**src/rtl/common_pkg.sv**
```systemverilog
// Shared ALU op-code constants and arbiter FSM state type.
package common_pkg;

  typedef enum logic [1:0] {
    IDLE = 2'd0,
    EXEC = 2'd1,
    RESP = 2'd2
  } state_t;

  localparam logic [3:0] OP_SLR = 4'h0;
  localparam logic [3:0] OP_SLL = 4'h1;
  localparam logic [3:0] OP_INC = 4'h4;
  localparam logic [3:0] OP_DEC = 4'h5;
  localparam logic [3:0] OP_ADD = 4'h6;
  localparam logic [3:0] OP_NOT = 4'h8;
  localparam logic [3:0] OP_AND = 4'h9;
  localparam logic [3:0] OP_OR  = 4'hA;
  localparam logic [3:0] OP_MOV = 4'hB;

  function automatic logic op_legal(input logic [3:0] op);
    case (op)
      OP_SLR, OP_SLL, OP_INC, OP_DEC, OP_ADD,
      OP_NOT, OP_AND, OP_OR, OP_MOV: op_legal = 1'b1;
      default:                       op_legal = 1'b0;
    endcase
  endfunction

endpackage

```
**src/rtl/rr_arb2.sv**
```systemverilog
// Two-way round-robin grant; pointer moves to the winner only on accept.
module rr_arb2 (
  input  logic       clk,
  input  logic       rst_n,
  input  logic [1:0] req,
  input  logic       accept,
  output logic [1:0] grant
);

  logic last;

  always_comb begin
    grant = req;
    if (req[0] && req[1])
      grant = last ? 2'b01 : 2'b10;
  end

  // Reset to port 1 so port 0 wins the first contention.
  always_ff @(posedge clk or negedge rst_n) begin
    if (!rst_n)
      last <= 1'b1;
    else if (accept)
      last <= grant[1];
  end

endmodule

```
**src/rtl/alu_arb.sv**
```systemverilog
// Shares one external ALU between two requesters: accept -> exec -> respond,
// one operation every three cycles, with a status flag register.
module alu_arb
  import common_pkg::*;
#(
  parameter int NUM_PORTS = 2
) (
  input  logic                      clk,
  input  logic                      rst_n,
  input  logic [NUM_PORTS-1:0]      req_valid_in,
  output logic [NUM_PORTS-1:0]      req_ready_out,
  input  logic [NUM_PORTS-1:0][7:0] req_a_in,
  input  logic [NUM_PORTS-1:0][7:0] req_b_in,
  input  logic [NUM_PORTS-1:0][3:0] req_op_in,
  input  logic [NUM_PORTS-1:0]      req_flag_we_in,
  output logic [NUM_PORTS-1:0]      rsp_valid_out,
  output logic [7:0]                rsp_result_out,
  output logic [3:0]                rsp_status_out,
  output logic                      rsp_err_out,
  output logic [7:0]                alu_a_out,
  output logic [7:0]                alu_b_out,
  output logic [3:0]                alu_op_out,
  output logic [3:0]                alu_status_out,
  input  logic [7:0]                alu_result_in,
  input  logic [3:0]                alu_status_in,
  output logic [3:0]                flags_out
);

  state_t              state, state_nxt;
  logic [NUM_PORTS-1:0] grant;
  logic                accept;
  logic                sel;
  logic [7:0]          a_q, b_q;
  logic [3:0]          op_q;
  logic                we_q;
  logic                port_q;
  logic                legal;
  logic                exec;

  rr_arb2 u_arb (
    .clk    (clk),
    .rst_n  (rst_n),
    .req    (req_valid_in),
    .accept (accept),
    .grant  (grant)
  );

  // Gate with rst_n so ready stays low while reset is held.
  assign req_ready_out = (state == IDLE && rst_n) ? grant : '0;
  assign accept        = |req_ready_out;
  assign sel           = grant[1];
  assign exec          = (state == EXEC);
  assign legal         = op_legal(op_q);

  assign alu_a_out      = exec ? a_q     : '0;
  assign alu_b_out      = exec ? b_q     : '0;
  assign alu_op_out     = exec ? op_q    : '0;
  assign alu_status_out = exec ? flags_out : '0;

  always_comb begin
    state_nxt = state;
    case (state)
      IDLE:    if (accept) state_nxt = EXEC;
      EXEC:    state_nxt = RESP;
      RESP:    state_nxt = IDLE;
      default: state_nxt = IDLE;
    endcase
  end

  always_comb begin
    rsp_valid_out = '0;
    if (state == RESP)
      rsp_valid_out[port_q] = 1'b1;
  end

  always_ff @(posedge clk or negedge rst_n) begin
    if (!rst_n) begin
      state          <= IDLE;
      a_q            <= '0;
      b_q            <= '0;
      op_q           <= '0;
      we_q           <= 1'b0;
      port_q         <= 1'b0;
      rsp_result_out <= '0;
      rsp_status_out <= '0;
      rsp_err_out    <= 1'b0;
      flags_out      <= '0;
    end else begin
      state <= state_nxt;
      if (accept) begin
        a_q    <= req_a_in[sel];
        b_q    <= req_b_in[sel];
        op_q   <= req_op_in[sel];
        we_q   <= req_flag_we_in[sel];
        port_q <= sel;
      end
      // Illegal ops never reach the flags and report the unchanged flags.
      if (exec) begin
        rsp_result_out <= legal ? alu_result_in : 8'h00;
        rsp_status_out <= legal ? alu_status_in : flags_out;
        rsp_err_out    <= !legal;
        if (legal && we_q)
          flags_out <= alu_status_in;
      end
    end
  end

endmodule

```
**config.mk**
```make
export PLATFORM = asap7
export DESIGN_NAME = alu_arb
export DESIGN_NICKNAME = d
export VERILOG_FILES = /design/src/rtl/common_pkg.sv /design/src/rtl/rr_arb2.sv /design/src/rtl/alu_arb.sv
export SDC_FILE = /design/constraint.sdc
export NUM_CORES = 1
export LEC_CHECK = 0
export ABC_CLOCK_PERIOD_IN_PS = 360
export BUFFER_PORTS_ARGS = -buffer_cell BUFx2_ASAP7_75t_R
export CAP_MARGIN = 10
export CORE_MARGIN = 1.5
export CORE_UTILIZATION = 50
export CORNER = TC
export DETAILED_ROUTE_END_ITERATION = 8
export GPL_ROUTABILITY_DRIVEN = 0
export PLACE_DENSITY_LB_ADDON = 0.2
export SETUP_SLACK_MARGIN = 40.0
export SYNTH_ARGS = -nofsm -noshare
export SYNTH_HDL_FRONTEND = slang
export SYNTH_HIERARCHICAL = 1
export SYNTH_MINIMUM_KEEP_SIZE = 0
export SYNTH_SLANG_ARGS = --single-unit
```
**constraint.sdc**
```tcl
# times in ps, capacitances in fF
create_clock -name clk -period 360 [get_ports clk]
set_clock_uncertainty 15 [all_clocks]
set_input_delay 72 -clock clk [delete_from_list [all_inputs] [get_ports clk]]
set_output_delay 72 -clock clk [all_outputs]
set_load 2 [all_outputs]
```
==> flow_summary.toml, run 1 <==
[clock_tree]
clockBufferDepth = 2
cts_tree = "built"
path_clk_slew_ps = 40
worstSkewPairLatency_ps = 55
cts-root-buf = "BUFx2"
clock-sinks = 42
cts_buffers = 5
htreeDepth = 2
postCtsHoldBufs = 0

[timing]
final-setup-viol-count = 0
rsz0062_at_grt = "yes"
max_freq_mhz = 3120
relSlewSlack = 0.602
tns_ps = 0
drv_slew = 0
whs_ps = 16.6
fin_crit_sh = 0.891
period_needed_ps = 321
finalHoldViolations = 0
tightest_slew_ps = 127

[critical_path]
cp.required_ps = 273
crit_type = "register to output pin"
path_max_fanout = 4
cp-start-kind = "register"
cp-end-kind = "output pin"
cp_data_arrival_time_ps = 234

[cells_and_area]
final_core_utilization = 0.701
fin_nets = 456
stdcell_count = 459
drive_gt1_frac = 0.429
syn_to_final_growth_pct = 37.5
layout_common_cells = "BUFx2 (91), INVx1 (44), DFFASRHQNx1 (42), TIEHIx1 (42), BUFx3 (27)"
antennaDiodeCount = 0
layout_commonest_cell = "BUFx2"

[floorplanning]
die-area_um2 = 126
core.rowCount = 30
io_pins = 103
coreArea_um2 = 66.5
fp.dieW_um = 11.2
die_height_um = 11.2
start_util = 0.510

[power]
powerDensity_nw_per_um2 = 14000
netSwitchingFraction = 0.391
p_int_mw = 0.396
p_switching_mw = 0.254
p_seq_frac = 0.428
p_leak_nw = 34.1
peakVddDrop_mv = 3.56
p_total_mw = 0.650
pwr-share-clk = 0.110
power_frac_comb = 0.462

[synth]
synth_area_um2 = 33.9
synth_comb_area_leader = "compound AO/OA/AOI/OAI gates"
yosysUniqueCellTypes = 25
syn_area_per_cell_um2 = 0.137
synth-adder-area-share = 0
synthXorXnorAreaFrac = 0
netlist_instances = 248
yosys.area_share.simple = 0.179
yosysWarnings = 33
synth-seq-cells = 42
synth-seq-area-share = 0.470
synth_compound_area_frac = 0.243

[hold_path]
hold_path.class = "primary input to register"

[flow_run]
drv_cap = 0

[global_route]
overflow = 0
grt_usage = 0.0763
grt_max_degree = 43
grt_pass1_vias = 2610
grt_pass1_wl_mm = 1.25

[drt]
first_pass_iters = 3
ant_nets = 0
drtIter0Drc = 86
drt-wirelength-per-cell_um = 1.71
routed_wl_um = 783
vias = 2804
viasPerCell = 6.11
drc_errors = 0

[status]
status = "finished clean"

[placement]
hpwlAfterDp_um = 602
portBuffers = 102
dp_cells = 443
[synth_stat cells]
| cell | instances | share of area |
|---|---|---|
| INVx1 | 46 | 0.059 |
| DFFASRHQNx1 | 42 | 0.47 |
| OA211x2 | 26 | 0.089 |
| NAND2x1 | 23 | 0.059 |
| AOI21x1 | 22 | 0.076 |
| NOR2x1 | 21 | 0.054 |
| BUFx2 | 11 | 0.024 |
| AND3x1 | 9 | 0.023 |
| AO32x1 | 8 | 0.028 |
| OR4x1 | 8 | 0.024 |
| AO21x1 | 5 | 0.013 |
| OA21x2 | 5 | 0.015 |
| OR3x1 | 5 | 0.013 |
| BUFx3 | 3 | 0.0077 |
| BUFx6f | 2 | 0.0086 |
| INVx2 | 2 | 0.0034 |
| TIEHIx1 | 2 | 0.0026 |
| AND2x2 | 1 | 0.0026 |
| AND3x2 | 1 | 0.0030 |
| AO211x2 | 1 | 0.0069 |
| AO21x2 | 1 | 0.0030 |
| AOI211x1 | 1 | 0.0052 |
| AOI22x1 | 1 | 0.0043 |
| INVx3 | 1 | 0.0022 |
| OAI21x1 | 1 | 0.0034 |
[sequential cells by signal, indices dropped and copies added, names as in the netlist]
register,flops
a_q,8
b_q,8
flags_out,4
op_q,4
port_q,1
rsp_err_out,1
rsp_result_out,8
rsp_status_out,4
state,2
u_arb/last,1
we_q,1
[metal layers]
| layer | global-route usage | wire (µm) | vias to the layer above |
|---|---|---|---|
| M7 | 0 | 0 | - |
| M6 | 0 | 0 | 0 |
| M5 | 0.0256 | 47 | 0 |
| M4 | 0.0382 | 95 | 56 |
| M3 | 0.155 | 377 | 211 |
| M2 | 0.156 | 262 | 1456 |
| M1 | - | - | 1081 |
[final timing paths]
check                                 start                 to  slack [ps]  cells after the start
max in group asynchronous             rst_n         u_arb/last         230                      2
max reg2reg                      u_arb/last             b_q[0]          92                      5
min                        alu_result_in[6]  rsp_result_out[6]          17                      2
min in group asynchronous             rst_n            op_q[1]          38                      2
min reg2reg                     rsp_err_out        rsp_err_out          40                      1
max                                state[1]      alu_op_out[0]          39                      5
[metrics by stage]
| step | cell area [µm²] | worst slack (ps) |
|---|---|---|
| after floorplan | 35.6 | 68.4 |
| after global routing | 46.6 | 28.4 |
| after global placement | 44.3 | 76.6 |
| after detailed placement | 44.3 | 74.4 |
| final | 46.6 | 39.2 |
| after CTS | 45.8 | 34.8 |
[worst max-delay path, cell delays in order, from the launching register on]
cell	delay, ps
DFFASRHQNx1	72
BUFx3	27
NAND2x2	18
BUFx3	27
NOR2x1	10
BUFx2	25
[what timing repair did]
item | in CTS | in global routing
endpoints found under the setup margin | 20 | 28
pin swaps | 1 | 1
resized for setup | 7 | 26
hold endpoints to repair | 0 | 0
setup buffers | 5 | 1
gates cloned | 2 | 0
[final cells by class]
type	count	area, µm²
Clock buffer	6	0.539
Tap cell	60	1.75
Multi-Input combinational cell	139	14.7
Fill cell	393	19.9
Clock inverter	2	0.146
Timing Repair Buffer	119	9.51
Sequential cell	42	15.9
Inverter	49	2.23
Tie cell	42	1.84
[cell families (layout without fill, tap and decap cells)]
kind of cell	Yosys count	count (layout)
AOI/OAI and AO/OA	71	71
and+or+nand+nor	68	68
buffers and inverters	65	176
DFF	42	42
other	2	42
[power by group through the flow]
stage / Sequential, mW / Clock, mW / Combinational, mW
after global routing: 0.283 / 0.0764 / 0.318
after global placement: 0.282 / 0 / 0.281
final: 0.278 / 0.0717 / 0.300
after floorplan: 0.277 / 0 / 0.208
after detailed placement: 0.283 / 0 / 0.284
after CTS: 0.277 / 0.0729 / 0.294
Power figures use the tool's default switching activity.
==> inputs of run 2 (changes only) <==
--- a/config.mk
+++ b/config.mk
@@ -8,12 +8,13 @@
 export ABC_CLOCK_PERIOD_IN_PS = 360
 export BUFFER_PORTS_ARGS = -buffer_cell BUFx2_ASAP7_75t_R
 export CAP_MARGIN = 10
+export CORE_ASPECT_RATIO = 0.7
 export CORE_MARGIN = 1.5
 export CORE_UTILIZATION = 50
 export CORNER = TC
 export DETAILED_ROUTE_END_ITERATION = 8
 export GPL_ROUTABILITY_DRIVEN = 0
-export PLACE_DENSITY_LB_ADDON = 0.2
+export PLACE_DENSITY = 0.87
 export SETUP_SLACK_MARGIN = 40.0
 export SYNTH_ARGS = -nofsm -noshare
 export SYNTH_HDL_FRONTEND = slang
==> run 2 against run 1 <==
Effect of this change: critical path depth decreased by 1; critical endpoint is now alu_a_out[5]; largest power group unchanged; clock power increased by 14%; clock-buffer cell count increased by 2.
==> flow_summary.toml, run 2 (synthesis results as in run 1) <==
[drt]
vias = 2798
drc_errors = 0
viasPerCell = 6.27
drt-wirelength-per-cell_um = 1.83
ant_nets = 0
drtIter0Drc = 75
routed_wl_um = 814
first_pass_iters = 4

[timing]
max_freq_mhz = 3140
drv_slew = 0
finalHoldViolations = 0
tightest_slew_ps = 127
tns_ps = 0
rsz0062_at_grt = "yes"
relSlewSlack = 0.604
period_needed_ps = 318
fin_crit_sh = 0.884
final-setup-viol-count = 0

[floorplanning]
core.rowCount = 25
coreArea_um2 = 66.3
die-area_um2 = 127
start_util = 0.511
fp.dieW_um = 12.8
die_height_um = 9.89
io_pins = 103

[placement]
portBuffers = 102
hpwlAfterDp_um = 645

[clock_tree]
cts-root-buf = "BUFx2"
path_clk_slew_ps = 37
worstSkewPairLatency_ps = 54
clockBufferDepth = 2
clock-sinks = 42
htreeDepth = 2
cts_tree = "built"
postCtsHoldBufs = 0
cts_buffers = 5

[power]
peakVddDrop_mv = 5.10
p_leak_nw = 33.3
powerDensity_nw_per_um2 = 14300

[cells_and_area]
final_core_utilization = 0.693
layout_common_cells = "BUFx2 (103), INVx1 (44), DFFASRHQNx1 (42), TIEHIx1 (42), OA211x2 (26)"
largestRegisters = "a_q x8, b_q x8, rsp_result_out x8"
nFillCells = 376
fin_nets = 453
drive_gt1_frac = 0.419
syn_to_final_growth_pct = 35.6
antennaDiodeCount = 0
layout_commonest_cell = "BUFx2"

[critical_path]
crit_type = "register to output pin"
rr_worst_depth = 7
cp_data_arrival_time_ps = 231
path_max_fanout = 15
cp-end-kind = "output pin"
cp.required_ps = 273
worstSetupStartpoint = "state[1]"
cp-start-kind = "register"
worstReg2RegStart = "state[1]"

[global_route]
grt_pass1_vias = 2624
grt_max_degree = 43
overflow = 0
grt_usage = 0.0773
grt_pass1_wl_mm = 1.29

[hold_path]
hp-start = "alu_result_in[6]"
hold_path.class = "primary input to register"
min_path_cells = 2

[flow_run]
drv_cap = 0

[status]
status = "finished clean"
run 2: changes by cell type in the layout (fill, tap and decap cells not counted), sizes merged:
cell / change
BUF: -1
INV: -2
run 2: metal layers:
layer	global-route usage	vias up	share of wire	wire, µm
M1	-	1075	-	-
M3	0.141	213	0.43	354
M2	0.169	1457	0.36	291
M7	0	-	0	0
M4	0.0403	53	0.14	117
M6	0	0	0	0
M5	0.0298	0	0.063	51
run 2: stage by stage:
step                      cells  power [mW]  hold WS (ps)  area, µm²  worst slack (ps)
after floorplan             288       0.485          30.3       35.6              68.4
after global placement      433       0.562          42.2       44.0              76.2
after detailed placement    433       0.568          42.6       44.0              71.1
after CTS                   445       0.654          17.0       45.6              40.1
after global routing        446       0.680          14.4       46.0              31.3
final                       446       0.657          18.1       46.0              41.7
run 2: worst max-delay path, stage by stage (launching register included):
cell and delay, ps:
DFFASRHQNx1 79, NAND2x2 29, BUFx12f 26, NOR2x1 13
BUFx2 24
run 2: timing repair:
action	in CTS	in global routing
setup buffers	4	1
pin swaps	1	1
resized for setup	7	11
setup endpoints to repair	18	27
gates cloned	0	0
run 2: final timing paths:
check,to,slack [ps]
worst max-delay path,alu_a_out[5],42
worst min-delay path,rsp_result_out[6],18
worst max register to register,a_q[1],69
worst min register to register,rsp_err_out,41
max in group asynchronous,u_arb/last,229
min in group asynchronous,rsp_status_out[0],34
run 2: cell type report:
cell class	count	area (µm²)	share of cell area
sequential	42	15.9	0.346
tap	50	1.46	0.0317
inverter	49	2.25	0.0488
clock buffer	8	0.816	0.0178
multi-input combinational	139	14.6	0.318
timing repair buffer	116	9.08	0.198
tie	42	1.84	0.0400
run 2: power by group:
| group | internal, mW | switching, mW |
|---|---|---|
| Combinational | 0.138 | 0.159 |
| Clock | 0.0377 | 0.0440 |
| Sequential | 0.227 | 0.0512 |
==> inputs of run 3 (changes only) <==
--- a/config.mk
+++ b/config.mk
@@ -10,11 +10,12 @@
 export CAP_MARGIN = 10
 export CORE_ASPECT_RATIO = 0.7
 export CORE_MARGIN = 1.5
-export CORE_UTILIZATION = 50
+export CORE_UTILIZATION = 52
 export CORNER = TC
+export CTS_BUF_LIST = BUFx4_ASAP7_75t_R BUFx8_ASAP7_75t_R
 export DETAILED_ROUTE_END_ITERATION = 8
 export GPL_ROUTABILITY_DRIVEN = 0
-export PLACE_DENSITY = 0.87
+export PLACE_DENSITY = 0.9
 export SETUP_SLACK_MARGIN = 40.0
 export SYNTH_ARGS = -nofsm -noshare
 export SYNTH_HDL_FRONTEND = slang
==> run 3 against run 2 <==
Effect of this change: clock-buffer cell count down 1; sequential share of layout area up 0.18 points; sequential power about the same; combinational power about the same; maximum frequency up 0.22%; die area down 2.8%; routed wire length up 0.37%; register-to-register slack better by 6 ps; cell area down 0.51%; core utilization up 4.1 points; sequential cell count unchanged.
==> flow_summary.toml, run 3 (synthesis results as in run 1) <==
[critical_path]
cp_data_arrival_time_ps = 231
cp.required_ps = 273
slowest_delay_ps = 62
worstReg2RegStart = "state[1]"
cp-end-kind = "output pin"
crit_type = "register to output pin"
worstSetupStartpoint = "state[0]"
rr_worst_depth = 7
crit_chain = "INVx1 -> NAND2x1 -> BUFx6f -> NOR2x1 -> BUFx2"
path_max_fanout = 14
r2r_end = "b_q[2]"
rrSetupSlack_ps = 76
crit_slowest_cell = "DFFASRHQNx1"
cp-start-kind = "register"

[status]
status = "finished clean"

[global_route]
grt_usage = 0.0781
grt_max_degree = 43
grt_pass1_vias = 2612
overflow = 0
grt_pass1_wl_mm = 1.27

[hold_path]
min_to = "rsp_result_out[7]"
hold_path.class = "primary input to register"
min_path_cells = 2
hp-start = "alu_result_in[7]"

[placement]
portBuffers = 102
hpwlAfterDp_um = 654
dpl_cell_area_um2 = 43.8
dp_cells = 429

[timing]
whs_ps = 19.8
rsz0062_at_grt = "yes"
tightest_slew_ps = 131
drv_slew = 0
finalHoldViolations = 0
period_needed_ps = 318
relSlewSlack = 0.591
max_freq_mhz = 3150
fin_crit_sh = 0.882
tns_ps = 0
final-setup-viol-count = 0

[cells_and_area]
drive_gt1_frac = 0.418
fin_nets = 454
antennaDiodeCount = 0
nFillCells = 331
layout_common_cells = "BUFx2 (100), INVx1 (44), DFFASRHQNx1 (42), TIEHIx1 (42), OA211x2 (26)"
stdcell_count = 445
layout_commonest_cell = "BUFx2"
design_area_um2 = 45.7
syn_to_final_growth_pct = 34.9
largestRegisters = "a_q x8, b_q x8, rsp_result_out x8"

[drt]
drc_errors = 0
ant_nets = 0
drt-wirelength-per-cell_um = 1.84
first_pass_iters = 3
drtIter0Drc = 94
vias = 2839
routed_wl_um = 817
viasPerCell = 6.38

[clock_tree]
cts-root-buf = "BUFx4"
cts_tree = "built"
clockBufferDepth = 2
htreeDepth = 2
path_clk_slew_ps = 24
cts_buffers = 5
clock-sinks = 42
worstSkewPairLatency_ps = 56

[floorplanning]
die-area_um2 = 123
start_util = 0.544
coreArea_um2 = 62.3
io_pins = 103
fp.dieW_um = 12.7
core.rowCount = 24
die_height_um = 9.76

[power]
peakVddDrop_mv = 5.22
p_total_mw = 0.658
p_leak_nw = 32.8
powerDensity_nw_per_um2 = 14400

[flow_run]
drv_cap = 0
run 3: what timing repair did:
item                       in CTS  in global routing
resized for setup               3                 11
setup endpoints to repair      28                 23
hold buffers                    0                  0
setup buffers                   3                  5
pin swaps                       0                  1
run 3: metal layers:
metal | up-vias | global-route usage | wire [µm]
M7 | - | 0 | 0
M6 | 0 | 0 | 0
M5 | 2 | 0.0332 | 46
M4 | 60 | 0.0458 | 128
M3 | 246 | 0.145 | 372
M2 | 1454 | 0.160 | 269
M1 | 1077 | - | -
run 3: how the worst max path moves through the flow:
| stage | endpoint | slack, ps | cells past startpoint |
|---|---|---|---|
| floorplan | we_q | 68 | 8 |
| global placement | a_q[0] | 71 | 7 |
| detailed placement | a_q[4] | 69 | 7 |
| CTS | alu_b_out[4] | 38 | 4 |
| global route | alu_b_out[4] | 31 | 5 |
| finish | alu_b_out[4] | 42 | 5 |
run 3: per-stage QoR:
stage / setup WS [ps] / util
5_1_grt: 30.7 / 0.734
3_3_place_gp: 71.4 / 0.703
3_5_place_dp: 69.2 / 0.703
4_1_cts: 38.0 / 0.722
6_report: 42.4 / 0.734
2_1_floorplan: 68.4 / -
run 3: worst max-delay path: cells and delay by family, from the launching register on:
family,cells,cell delay (ps)
buf+inv,3,70
flops,1,62
simple gates,2,37
run 3: final cells by class:
class | instances | area (µm²) | share of cell area
Clock inverter | 1 | 0.0583 | 0.00128
Timing Repair Buffer | 117 | 9.01 | 0.197
Clock buffer | 7 | 0.787 | 0.0172
Tie cell | 42 | 1.84 | 0.0402
Multi-Input combinational cell | 139 | 14.5 | 0.317
Tap cell | 48 | 1.40 | 0.0306
Sequential cell | 42 | 15.9 | 0.348
Inverter | 49 | 2.23 | 0.0488
run 3: power by group:
part | leakage (nW) | internal [mW] | switching (mW)
logic | 24.2 | 0.136 | 0.159
registers | 7.57 | 0.228 | 0.0520
clock network | 1.01 | 0.0400 | 0.0436
total | 32.8 | 0.404 | 0.254
